$ cat src/rtl/imem_line_filler_pkg.sv
`default_nettype none
// ============================================================================
//  imem_line_filler_pkg
//  Shared definitions for the instruction-side line-fill engine.
//
//  Contents:
//    fill_state_t  : FSM states (IDLE, REQ, WAIT, DONE)
//    ADDR_W        : byte-address width (32)
//    LINE_BYTES    : bytes per cache line (32)
//    LINE_WORDS    : 32-bit words per cache line (8)
//    OFFSET_BITS   : byte-offset bits inside a line (5)
//    WORD_IDX_BITS : word-index bits inside a line (3)
//    line_base()   : clears the in-line byte offset of an address
//
//  Revision: 1.0  initial release
// ============================================================================
package imem_line_filler_pkg;

  localparam int ADDR_W        = 32;
  localparam int LINE_BYTES    = 32;
  localparam int LINE_WORDS    = 8;
  localparam int OFFSET_BITS   = 5;
  localparam int WORD_IDX_BITS = 3;

  typedef enum logic [1:0] {
    IDLE = 2'd0,
    REQ  = 2'd1,
    WAIT = 2'd2,
    DONE = 2'd3
  } fill_state_t;

  // Aligned base address of the line containing addr.
  function automatic logic [ADDR_W-1:0] line_base(input logic [ADDR_W-1:0] addr);
    return {addr[ADDR_W-1:OFFSET_BITS], {OFFSET_BITS{1'b0}}};
  endfunction

endpackage : imem_line_filler_pkg
`default_nettype wire

$ cat src/rtl/imem_line_filler.sv
`default_nettype none
// ============================================================================
//  imem_line_filler
//  Instruction-side line-fill engine. On an L1 I-cache miss it fetches one
//  aligned 256-bit line as eight single-word reads on the 32-bit system bus,
//  assembles the line and returns it with a one-cycle done pulse. Exactly one
//  fill is in flight at a time; requests are not pipelined.
//
//  Ports:
//    sys_clk        in   1    clock, all state on posedge
//    rst_n          in   1    synchronous, active-low reset
//    immu_read      in   1    fill request, sampled only in IDLE
//    immu_addr      in   32   any byte address inside the requested line
//    immu_done      out  1    one-cycle pulse, immu_read_data valid
//    immu_read_data out  256  assembled line, word i in [32i+31:32i]
//    busy           out  1    high in every state except IDLE
//    bus_req_valid  out  1    word read request valid
//    bus_req_ready  in   1    bus accepts the request
//    bus_req_addr   out  32   word-aligned read address
//    bus_rsp_valid  in   1    read data valid (in order, one per request)
//    bus_rsp_data   in   32   read data
//
//  Build option:
//    IMEM_FILL_CWF_EN  critical-word-first: the fill starts at the word
//                      addressed by immu_addr[4:2] and wraps around the
//                      line. Undefined: words are fetched 0..7.
//
//  Revision: 1.0  initial release
// ============================================================================
module imem_line_filler
  import imem_line_filler_pkg::*;
(
  input  logic                     sys_clk,
  input  logic                     rst_n,
  input  logic                     immu_read,
  input  logic [ADDR_W-1:0]        immu_addr,
  output logic                     immu_done,
  output logic [LINE_WORDS*32-1:0] immu_read_data,
  output logic                     busy,
  output logic                     bus_req_valid,
  input  logic                     bus_req_ready,
  output logic [ADDR_W-1:0]        bus_req_addr,
  input  logic                     bus_rsp_valid,
  input  logic [31:0]              bus_rsp_data
);

  fill_state_t state;
  fill_state_t state_nx;

  logic [ADDR_W-1:0]        base;        // aligned line base of current fill
  logic [WORD_IDX_BITS-1:0] idx;         // word slot of the current beat
  logic [WORD_IDX_BITS-1:0] beat;        // beats completed so far
  logic [WORD_IDX_BITS-1:0] start_word;  // first word slot of a new fill
  logic [31:0]              words [LINE_WORDS];

  logic accept_req;
  logic take_rsp;
  logic last_beat;

  // --------------------------------------------------------------------------
  // Start word selection
  // --------------------------------------------------------------------------
`ifdef IMEM_FILL_CWF_EN
  assign start_word = immu_addr[OFFSET_BITS-1:2];
`else
  assign start_word = '0;
`endif

  // The byte offset only matters for the start word (CWF build); the two
  // byte-lane bits never matter since every bus access is a full word.
  logic unused_addr_offset;
  assign unused_addr_offset = ^immu_addr[OFFSET_BITS-1:0];

  // --------------------------------------------------------------------------
  // Handshake qualifiers
  // --------------------------------------------------------------------------
  assign accept_req = (state == REQ)  && bus_req_ready;
  // Responses outside WAIT are protocol violations and are dropped here.
  assign take_rsp   = (state == WAIT) && bus_rsp_valid;
  // The beat counter wraps, so "eighth beat" is the response taken with
  // beat == 7; the counter is independent of the (possibly rotated) slot.
  assign last_beat  = (beat == WORD_IDX_BITS'(LINE_WORDS - 1));

  // --------------------------------------------------------------------------
  // FSM state register
  // --------------------------------------------------------------------------
  always_ff @(posedge sys_clk) begin
    if (!rst_n) begin
      state <= IDLE;
    end else begin
      state <= state_nx;
    end
  end

  // --------------------------------------------------------------------------
  // FSM next-state logic
  // --------------------------------------------------------------------------
  always_comb begin
    state_nx = state;
    case (state)
      IDLE: begin
        if (immu_read) begin
          state_nx = REQ;
        end
      end
      REQ: begin
        if (accept_req) begin
          state_nx = WAIT;
        end
      end
      WAIT: begin
        if (take_rsp) begin
          state_nx = last_beat ? DONE : REQ;
        end
      end
      DONE: begin
        state_nx = IDLE;
      end
      default: begin
        state_nx = IDLE;
      end
    endcase
  end

  // --------------------------------------------------------------------------
  // Fill datapath: line base, word pointer, beat count, line register
  // --------------------------------------------------------------------------
  always_ff @(posedge sys_clk) begin
    if (!rst_n) begin
      base <= '0;
      idx  <= '0;
      beat <= '0;
      for (int i = 0; i < LINE_WORDS; i++) begin
        words[i] <= '0;
      end
    end else begin
      if ((state == IDLE) && immu_read) begin
        base <= line_base(immu_addr);
        idx  <= start_word;
        beat <= '0;
      end else if (take_rsp) begin
        words[idx] <= bus_rsp_data;
        // 3-bit wrap keeps the CWF order inside the line.
        idx        <= idx + WORD_IDX_BITS'(1);
        beat       <= beat + WORD_IDX_BITS'(1);
      end
    end
  end

  // --------------------------------------------------------------------------
  // Outputs
  // --------------------------------------------------------------------------
  // base has its low five bits clear, so OR-ing the word offset is an add that
  // can never carry out of the line. Built only from registers, so the address
  // is stable for as long as the request waits for ready.
  assign bus_req_addr  = base | ADDR_W'({idx, 2'b00});
  assign bus_req_valid = (state == REQ);
  assign immu_done     = (state == DONE);
  assign busy          = (state != IDLE);

  for (genvar g = 0; g < LINE_WORDS; g++) begin : g_pack_line
    assign immu_read_data[32*g +: 32] = words[g];
  end

endmodule : imem_line_filler
`default_nettype wire

$ cat config.mk
export PLATFORM = asap7
export DESIGN_NAME = imem_line_filler
export DESIGN_NICKNAME = d
export VERILOG_FILES = /design/src/rtl/imem_line_filler_pkg.sv /design/src/rtl/imem_line_filler.sv
export SDC_FILE = /design/constraint.sdc
export NUM_CORES = 1
export LEC_CHECK = 0
export BUFFER_PORTS_ARGS = -buffer_cell BUFx2_ASAP7_75t_R
export CAP_MARGIN = 20
export CELL_PAD_IN_SITES_DETAIL_PLACEMENT = 1
export CELL_PAD_IN_SITES_GLOBAL_PLACEMENT = 1
export CORE_ASPECT_RATIO = 1.2
export CORE_MARGIN = 0.75
export CORE_UTILIZATION = 38
export CORNER = BC
export CTS_BUF_LIST = BUFx4_ASAP7_75t_R BUFx8_ASAP7_75t_R
export CTS_CLUSTER_DIAMETER = 5
export DETAILED_ROUTE_END_ITERATION = 12
export GPL_TIMING_DRIVEN = 0
export PLACE_DENSITY_LB_ADDON = 0.1
export SYNTH_ARGS = -nofsm -noshare
export SYNTH_HDL_FRONTEND = slang
export SYNTH_SLANG_ARGS = --single-unit
$ cat constraint.sdc
# times in ps, capacitances in fF
create_clock -name sys_clk -period 181 [get_ports sys_clk]
set_input_delay 36.2 -clock sys_clk [delete_from_list [all_inputs] [get_ports sys_clk]]
set_output_delay 36.2 -clock sys_clk [all_outputs]
set_load 1 [all_outputs]
==> reports/metrics.cfg, run 1 <==
[synthesis]
syn_area_um2 = 173.3
ys_top_cells_by_area = DFFHQNx1 49%, AO21x1 10%, OA211x2 8.3%
synth_top_area_share_pct = 48.97
postSynthCellCount = 1405
avgSynthCellArea_um2 = 0.1233
synth_top_area_cell = DFFHQNx1
synth_cell_types = 27
yosysWarnings = 1
seq_area_frac_synth_pct = 48.97
ys_ff_latch = 291

[run_status]
violations = negative setup slack
status = finished with violations

[power]
clkPwrFrac_pct = 44.3
p_leak_nw = 179.4
power.internal_w = 0.003905
p_sw_w = 0.001195
power.total_w = 0.005100
combPwrFrac_pct = 7.0
p_per_area_nw_per_um2 = 21920
sw_frac_of_total_pct = 23.42
p_seq_share_pct = 48.7
peakVddDrop_mv = 5.850

[worst_setup_path]
crit_start = state[1]
endpoint = words[7][7]
crit_path_max_incr_delay_ps = 49
reg2reg_to = words[7][7]
required_ps = 236
reg2reg_depth = 7
crit_chain = BUFx3 -> OR2x2 -> OR4x1 -> BUFx6f -> BUFx12f -> NAND2x2 -> OA211x2
r2r_setup_slack_ps = -19
cp-start-kind = register
r2r-start = state[1]
end_kind = register
cp_data_arrival_time_ps = 255
crit_fanout = 8
path_class = register to register
crit_path_top_delay_cell = DFFHQNx2

[cells_and_area]
layout.nets = 2000
layout-drive-gt1-share_pct = 49.03
layout_commonest_cell = BUFx2
layout_common_cells = 460 x BUFx2, 289 x DFFHQNx1, 286 x INVx1
syn_to_final_growth_pct = 34.30
diodes = 0

[detailed_routing]
viasPerCell = 6.962
vias = 14830
dr.pass1.iters = 4
wl_per_cell_um = 2.685
drc = 0
antenna_left = 0
wirelength_um = 5718
drt_iter0_drc = 279

[placed_design]
globalplace.congestion = 0.5725
dp_hpwl_um = 3917
portBuffers = 351

[die]
die_w_um = 20.99
core_um2 = 451.4
initial_core_util_pct = 38.39
die_h_um = 24.89
dieArea_um2 = 522.5
num_rows = 86
ioPinCount = 360

[hold_path]
min-delay-path-class = primary input to register
holdPathStages = 3

[timing]
skew_ps = 4.514
hold_viol = 0
rsz0062_at_grt = yes
fin_ws_ps = -18.53
worst_slew_pin_slew_ps = 52.08
fmax_mhz = 5012
period_needed_ps = 199.5
min_period_over_period_pct = 110.2
drv_slew = 0
finalSetupViolations = 199
tns_ps = -1952
maxSlewHeadroom_pct = 83.73

[global_routing]
grt_pass1_wl_um = 8104
grt_pass1_vias = 13670
grt_overflow = 0
track_usage_pct = 12.78
grt_start_max_net_pins = 13

[clock_tree]
cts-root-buf = BUFx8
clock_latency_ps = 65
cts_sinks = 291
cts_tree = done
ctsHtreeMaxLevel = 2
cts.reportedPaths.clkPinSlew_ps = 12
cts_buffer_depth = 3
cts_inserted_buffers = 40

[flow_run]
drv_cap = 0

-- power groups by stage --
stage | logic, W | registers [W] | clock network, W
floorplan | 0.000154 | 0.00256 | 0
global placement | 0.000289 | 0.00256 | 0
detailed placement | 0.000290 | 0.00256 | 0
CTS | 0.000343 | 0.00249 | 0.00228
global route | 0.000372 | 0.00249 | 0.00236
finish | 0.000356 | 0.00249 | 0.00226
-- cell type report --
| type | count | area (µm²) |
|---|---|---|
| repair buffers | 487 | 39.47 |
| plain buffers | 108 | 11.87 |
| clock inverters | 17 | 1.254 |
| fillers | 3291 | 218.7 |
| multi-input cells | 711 | 68.61 |
| inverters | 290 | 12.77 |
| tie cells | 2 | 0.08748 |
| flip-flops and latches | 291 | 84.88 |
| clock buffers | 52 | 8.733 |
| well taps | 172 | 5.016 |
-- per-stage QoR --
stage	hold WS, ps	setup WS (ps)	cell area [µm²]	utilization, %	cells
after floorplan	39.78	0.8742	173.5	-	1406
after global placement	47.25	-35.87	204.1	45.22	1929
after detailed placement	48.87	-37.38	204.1	45.22	1929
after CTS	0.06706	-15.69	227.7	50.44	2101
after global routing	-0.06749	-23.22	232.7	51.55	2130
final	3.571	-18.53	232.7	51.55	2130
-- worst min path at each step --
stage	to	startpoint	slack, ps
3_5_place_dp	beat[1]	beat[1]	49
4_1_cts	base[14]	immu_addr[14]	0.07
5_1_grt	base[12]	immu_addr[12]	-0.07
6_report	base[10]	immu_addr[10]	4
2_1_floorplan	words[0][0]	bus_rsp_data[0]	40
3_3_place_gp	beat[1]	beat[1]	47
-- metal layers --
metal,up-vias,GRT usage [%],wire length [µm]
M1,5559,-,-
M2,8161,28.91,2269
M3,885,25.94,2719
M4,223,4.619,536
M5,0,2.834,192
M6,0,0,0
M7,-,0,0
-- worst max-delay path: cells and delay by family, from the launching register on --
kind | cells | cell delay, ps
AOI/OAI and AO/OA | 1 | 19
buffers and inverters | 3 | 56
DFF | 1 | 49
and+or+nand+nor | 3 | 56
-- state kept, by name, summed over array words and instances (netlist names) --
signal  count
words     256
base       27
state       2
beat        3
idx         3
-- logic make-up (layout without fill, tap and decap cells) --
group	after synthesis	after routing	synth area share [%]
and+or+nand+nor	356	356	18.25
DFF	291	291	48.97
xor gates and xnor gates	1	1	0.09256
other	1	2	0.02524
buffers and inverters	402	954	12.38
AOI/OAI and AO/OA	354	354	20.28
-- synthesized netlist by cell type (all sizes together) --
cell type  instances
TIELO              1
OR4                3
AO21             228
AND2             100
AND5               1
NAND2             67
DFFHQN           291
OR2                2
OA211            124
AOI211             1
INV              290
AND3             163
OAI21              1
NOR2               8
OR3                5
XOR2               1
AND4               5
OR5                2
BUF              112
-- timing repair --
action,in CTS,in global routing
hold buffers,61,6
resized for setup,155,76
pin swaps,14,12
gates cloned,16,10
setup endpoints to repair,247,257
endpoints found under the hold margin,150,6
setup buffers,27,17
Note: power is estimated with default switching activity, not from simulation.
==> run 2, diff against run 1 <==
Settings changed: CORE_MARGIN 0.75 to 1.2.
==> run 2 against run 1 <==
  * The flow still finishes with violations (negative setup slack)
  * Power is 2.4% higher
  * Critical endpoint is now words[7][27]
  * Clock skew is 0.29 ps higher
  * Worst hold slack worse by 0.91 ps
  * Clock power is 5% higher
  * Global-route usage is 0.70 points lower
  * Utilization is 0.78 points higher
  * Cell count is 0.66% higher
  * Largest power group unchanged
==> reports/metrics.cfg, run 2 (synthesis results as in run 1) <==
[detailed_routing]
antenna_left = 0  ; unchanged
viasPerCell = 6.956  ; was 6.962
wl_per_cell_um = 2.799  ; was 2.685 µm
drt_iter0_drc = 259  ; was 279
vias = 14910  ; was 14,830
wirelength_um = 6002  ; was 5718 µm
drc = 0  ; unchanged
dr.pass1.iters = 4  ; unchanged

[hold_path]
min_to = base[22]  ; was base[10]
holdPathStages = 3  ; unchanged
min-delay-path-class = primary input to register  ; unchanged
hp-start = immu_addr[22]  ; was immu_addr[10]

[global_routing]
grt_overflow = 0  ; unchanged
top_usage_layer = M2  ; unchanged
m4_usage_pct = 4.905  ; was 4.619%
grt_use_m2_pct = 26.68  ; was 28.91%
grt_pass1_vias = 13710  ; was 13,670
grtUsagem3_pct = 24.63  ; was 25.94%
grt_start_max_net_pins = 12  ; was 13
track_usage_pct = 12.08  ; was 12.78%
grt_pass1_wl_um = 8388  ; was 8104 µm

[die]
dieArea_um2 = 564.6  ; was 522.5 µm²
die_h_um = 25.79  ; was 24.89 µm
ioPinCount = 360  ; unchanged
initial_core_util_pct = 38.39  ; unchanged
die_w_um = 21.89  ; was 20.99 µm
core_um2 = 451.4  ; unchanged
num_rows = 86  ; unchanged

[cells_and_area]
top_regs = words: 256 flops, base: 27 flops  ; unchanged
syn_to_final_growth_pct = 36.32  ; was 34.30%
fin_util_pct = 52.33  ; was 51.55%
layout-drive-gt1-share_pct = 49.39  ; was 49.03%
layout_common_cells = 466 x BUFx2, 289 x DFFHQNx1, 285 x INVx1  ; was 460 x BUFx2, 289 x DFFHQNx1, 286 x INVx1
seq_area_um2 = 84.88  ; unchanged
layout.nets = 2009  ; was 2,000
largest_reg_flops = 256  ; unchanged
fill_cells = 3266  ; was 3,291
fin_area_um2 = 236.2  ; was 232.7 µm²
diodes = 0  ; unchanged
layout_commonest_cell = BUFx2  ; unchanged
regMostFlops = words  ; unchanged
multiInputGateArea_um2 = 68.50  ; was 68.61 µm²

[worst_setup_path]
crit_path_top_delay_cell = DFFHQNx1  ; was DFFHQNx2
reg2reg_depth = 7  ; unchanged
cp_data_arrival_time_ps = 259  ; was 255 ps
crit_chain = BUFx3 -> OR2x2 -> OR4x1 -> BUFx6f -> BUFx3 -> BUFx12f -> OA211x2  ; was BUFx3 -> OR2x2 -> OR4x1 -> BUFx6f -> BUFx12f -> NAND2x2 -> OA211x2
crit_fanout = 10  ; was 8
required_ps = 241  ; was 236 ps
crit_path_frequent_cell = BUFx3
r2r_setup_slack_ps = -17  ; was -19 ps
crit_path_max_incr_delay_ps = 44  ; was 49 ps
end_kind = register  ; unchanged
reg2reg_to = words[7][27]  ; was words[7][7]
r2r-start = state[1]  ; unchanged
cp-start-kind = register  ; unchanged
path_class = register to register  ; unchanged

[timing]
fmax_mhz = 5046  ; was 5012 MHz
hold_viol = 0  ; unchanged
skew_ps = 4.809  ; was 4.514 ps
worst_slew_pin_slew_ps = 49.62  ; was 52.08 ps
fin_ws_ps = -17.16  ; was -18.53 ps
finalSetupViolations = 244  ; was 199
maxSlewHeadroom_pct = 84.49  ; was 83.73%
period_needed_ps = 198.2  ; was 199.5 ps
tns_ps = -2158  ; was -1952 ps
min_period_over_period_pct = 109.5  ; was 110.2%
rsz0062_at_grt = yes  ; unchanged
drv_slew = 0  ; unchanged

[power]
peakVddDrop_mv = 7.035  ; was 5.850 mV
p_per_area_nw_per_um2 = 22120  ; was 21,920 nW/µm²
p_leak_nw = 183.0  ; was 179.4 nW
power.total_w = 0.005224  ; was 0.005100 W

[clock_tree]
cts-root-buf = BUFx8  ; unchanged
cts_inserted_buffers = 40  ; unchanged
cts_sinks = 291  ; unchanged
cts_buffer_depth = 3  ; unchanged
cts_tree = done  ; unchanged
ctsHtreeMaxLevel = 2  ; unchanged
cts.reportedPaths.clkPinSlew_ps = 12  ; about the same
clock_latency_ps = 65  ; about the same

[run_status]
status = finished with violations  ; unchanged
violations = negative setup slack  ; unchanged

[flow_run]
drv_cap = 0  ; unchanged

[placed_design]
globalplace.congestion = 0.5659  ; was 0.5725
portBuffers = 351  ; unchanged
dpl_cell_area_um2 = 204.1  ; unchanged
dp_hpwl_um = 4146  ; was 3917 µm

-- run 2: cell types whose count changed in the layout (fill, tap and decap cells not counted), moves of 2 or more --
cell | previous run | this run
BUFx2 | 460 | 466
INVx4 | 3 | 5
BUFx6f | 66 | 71
BUFx12f | 11 | 22
NAND2x2 | 19 | 17
BUFx8 | 47 | 50
BUFx3 | 50 | 38
NAND2x1 | 48 | 50
-- run 2: metal layers --
layer	wire, µm	up-vias
M7	0	-
M6	0	0
M5	189	0
M4	580	235
M3	2881	905
M2	2349	8192
M1	-	5582
-- run 2: how the worst max path moves through the flow --
stage	from	endpoint	slack (ps)
final	state[1]	words[7][27]	-17
after floorplan	state[0]	words[2][10]	0.9
after global routing	state[1]	words[7][6]	-21
after CTS	state[0]	bus_req_valid	-12
after detailed placement	idx[1]	words[6][3]	-39
after global placement	idx[1]	words[6][3]	-38
-- run 2: worst max-delay path, delay by kind of cell (launching register included) --
family / cells / cell delay (ps)
buffers and inverters: 4 / 73
AOI/OAI and AO/OA: 1 / 22
and+or+nand+nor: 2 / 47
DFF: 1 / 44
-- run 2: what timing repair did --
action | in CTS | in global routing
pin swaps | 18 | 21
gates resized for setup | 155 | 106
setup buffers | 27 | 24
endpoints found under the setup margin | 248 | 256
endpoints found under the hold margin | 152 | 7
hold buffers | 61 | 7
gates cloned | 14 | 11
-- run 2: cell type report --
cell class,count,share of cell area (%)
Sequential cell,291,35.94
Multi-Input combinational cell,711,29.00
Timing Repair Buffer,495,17.56
Inverter,290,5.414
Buffer,109,5.401
Clock buffer,55,3.920
Tap cell,172,2.123
Clock inverter,19,0.6049
Tie cell,2,0.03704
-- run 2: power breakdown --
part	switching (W)	internal (W)	total, W
Sequential	0.0000182	0.00247	0.00248
Combinational	0.000197	0.000168	0.000365
Clock	0.00102	0.00136	0.00237
Total	0.00123	0.00399	0.00522
-- run 2: stage by stage --
step	instances	hold slack (ps)	setup WS, ps
finish	2144	2.661	-17.16
global route	2144	0.1131	-20.71
CTS	2104	0.1814	-12.45
detailed placement	1929	48.94	-39.45
global placement	1929	47.38	-38.29
floorplan	1406	39.78	0.8742
==> run 3, diff against run 2 <==
Settings changed: CORE_UTILIZATION 38 to 40, SKIP_CTS_REPAIR_TIMING set to 1.
Clock period 181 ps to 190 ps, I/O delays scaled along.
==> run 3 against run 2 <==
  * The run still ends with negative setup slack unresolved
  * Register-to-register slack better by 6 ps
  * Sequential cell count unchanged
  * Non-clock buffer count decreased by 73
  * Setup slack improved by 5.8 ps
  * Largest power group unchanged
  * First-iteration DRC count is 8.9% higher
  * Highest routed layer unchanged
  * Worst hold slack improved by 0.35 ps
  * Power fell by 7.7%
  * Maximum frequency is 1.6% lower
  * Critical endpoint is now words[0][19]
  * Count of clock-buffer cells in the layout up 1
==> reports/metrics.cfg, run 3 (synthesis results as in run 1) <==
[worst_setup_path]
required_ps = 248  ; was 241 ps
path_class = register to register  ; unchanged
crit_fanout = 10  ; unchanged
end_kind = register  ; unchanged
cp_data_arrival_time_ps = 259  ; about the same
reg2reg_depth = 6  ; was 7
cp-start-kind = register  ; unchanged

[run_status]
status = finished with violations  ; unchanged
violations = negative setup slack  ; unchanged

[global_routing]
grt_start_max_net_pins = 12  ; unchanged
grt_overflow = 0  ; unchanged
track_usage_pct = 11.92  ; was 12.08%
grt_pass1_vias = 13320  ; was 13,710
grt_pass1_wl_um = 7945  ; was 8388 µm

[cells_and_area]
largest_reg_flops = 256  ; unchanged
layout_commonest_cell = BUFx2  ; unchanged
fin_area_um2 = 221.5  ; was 236.2 µm²
layout.nets = 1934  ; was 2,009
fill_cells = 3126  ; was 3,266
top_regs = words: 256 flops, base: 27 flops  ; unchanged
layout_common_cells = 464 x BUFx2, 289 x DFFHQNx1, 286 x INVx1  ; was 466 x BUFx2, 289 x DFFHQNx1, 285 x INVx1
regMostFlops = words  ; unchanged
layout-drive-gt1-share_pct = 46.43  ; was 49.39%
diodes = 0  ; unchanged
fin_cells = 2059  ; was 2,144
syn_to_final_growth_pct = 27.85  ; was 36.32%
fin_util_pct = 52.15  ; was 52.33%

[timing]
hold_viol = 0  ; unchanged
rsz0062_at_grt = yes  ; unchanged
finalSetupViolations = 33  ; was 244
drv_slew = 0  ; unchanged
min_period_over_period_pct = 106.0  ; was 109.5%
period_needed_ps = 201.3  ; was 198.2 ps
skew_ps = 4.239  ; was 4.809 ps
fin_ws_ps = -11.34  ; was -17.16 ps
fmax_mhz = 4967  ; was 5046 MHz
maxSlewHeadroom_pct = 85.36  ; was 84.49%
worst_slew_pin_slew_ps = 46.85  ; was 49.62 ps

[placed_design]
dpl_cell_area_um2 = 203.7  ; was 204.1 µm²
globalplace.congestion = 0.5650  ; was 0.5659
dp.cells = 1923  ; was 1,929
dp_hpwl_um = 4098  ; was 4146 µm
portBuffers = 351  ; unchanged
dp_slack_ps = -25.35  ; was -39.45 ps

[clock_tree]
cts_buffer_depth = 3  ; unchanged
cts-root-buf = BUFx8  ; unchanged
cts_tree = done  ; unchanged
cts.reportedPaths.clkPinSlew_ps = 12  ; about the same
cts_inserted_buffers = 38  ; was 40
cts_sinks = 291  ; unchanged
clock_latency_ps = 63  ; was 65 ps
ctsHtreeMaxLevel = 2  ; unchanged

[detailed_routing]
drt_iter0_drc = 282  ; was 259
wirelength_um = 5655  ; was 6002 µm
dr.pass1.iters = 4  ; unchanged
drc = 0  ; unchanged
viasPerCell = 6.913  ; was 6.956
antenna_left = 0  ; unchanged
wl_per_cell_um = 2.746  ; was 2.799 µm
vias = 14230  ; was 14,910

[power]
power.total_w = 0.004823  ; was 0.005224 W
p_per_area_nw_per_um2 = 21770  ; was 22,120 nW/µm²
p_leak_nw = 160.6  ; was 183.0 nW
p_sw_w = 0.001104  ; was 0.001234 W
peakVddDrop_mv = 8.660  ; was 7.035 mV
sw_frac_of_total_pct = 22.90  ; was 23.62%
p_seq_share_pct = 49.1  ; was 47.6%
clkPwrFrac_pct = 44.3  ; was 45.4%
combPwrFrac_pct = 6.6  ; was 7.0%
power.internal_w = 0.003718  ; was 0.003990 W

[die]
core_um2 = 424.8  ; was 451.4 µm²
dieArea_um2 = 539.2  ; was 564.6 µm²
initial_core_util_pct = 40.79  ; was 38.39%
die_w_um = 21.40  ; was 21.89 µm
num_rows = 83  ; was 86
die_h_um = 25.20  ; was 25.79 µm
ioPinCount = 360  ; unchanged

[hold_path]
min-delay-path-class = primary input to register  ; unchanged
holdPathStages = 2  ; was 3

[flow_run]
drv_cap = 0  ; unchanged

==> run 3: worst paths after layout <==
path	startpoint	endpoint	slack, ps
setup / recovery	state[1]	words[0][19]	-11
hold / removal	bus_rsp_data[22]	words[6][22]	3
setup reg to reg	state[1]	words[0][19]	-11
hold reg to reg	beat[1]	beat[1]	48
==> run 3: area by class of cell <==
cell class	count	area [µm²]	share of cell area, %
Clock buffer	56	8.996	4.061
Buffer	112	10.21	4.607
Timing Repair Buffer	419	31.23	14.10
Multi-Input combinational cell	711	67.62	30.53
Clock inverter	12	0.9040	0.4081
Sequential cell	291	84.88	38.32
Tie cell	2	0.08748	0.03949
Inverter	290	12.76	5.759
Tap cell	166	4.841	2.185
==> run 3: through the flow <==
step	hold WS, ps	TNS, ps
floorplan	41.58	0
global placement	47.69	-2618
detailed placement	48.25	-2824
CTS	-8.695	-2082
global route	-0.9352	-442.9
finish	3.008	-211.4
==> run 3: metal layers <==
layer / GRT usage, % / up-vias / routed length [µm]
M1: - / 5428 / -
M2: 26.17 / 7701 / 2209
M3: 23.85 / 893 / 2652
M4: 5.194 / 212 / 574
M5: 3.059 / 0 / 219
M6: 0 / 0 / 0
M7: 0 / - / 0
==> run 3: critical path, stage by stage, from the launching register on <==
cell	delay, ps
DFFHQNx2	50
BUFx6f	19
BUFx3	17
OR5x2	49
BUFx6f	23
AND3x1	14
AO21x1	15
==> run 3: power groups by stage <==
stage | combinational [W] | clock (W) | sequential (W)
5_1_grt | 0.000332 | 0.00223 | 0.00237
3_5_place_dp | 0.000276 | 0 | 0.00244
4_1_cts | 0.000277 | 0.00215 | 0.00237
3_3_place_gp | 0.000274 | 0 | 0.00244
6_report | 0.000317 | 0.00214 | 0.00237
2_1_floorplan | 0.000146 | 0 | 0.00244
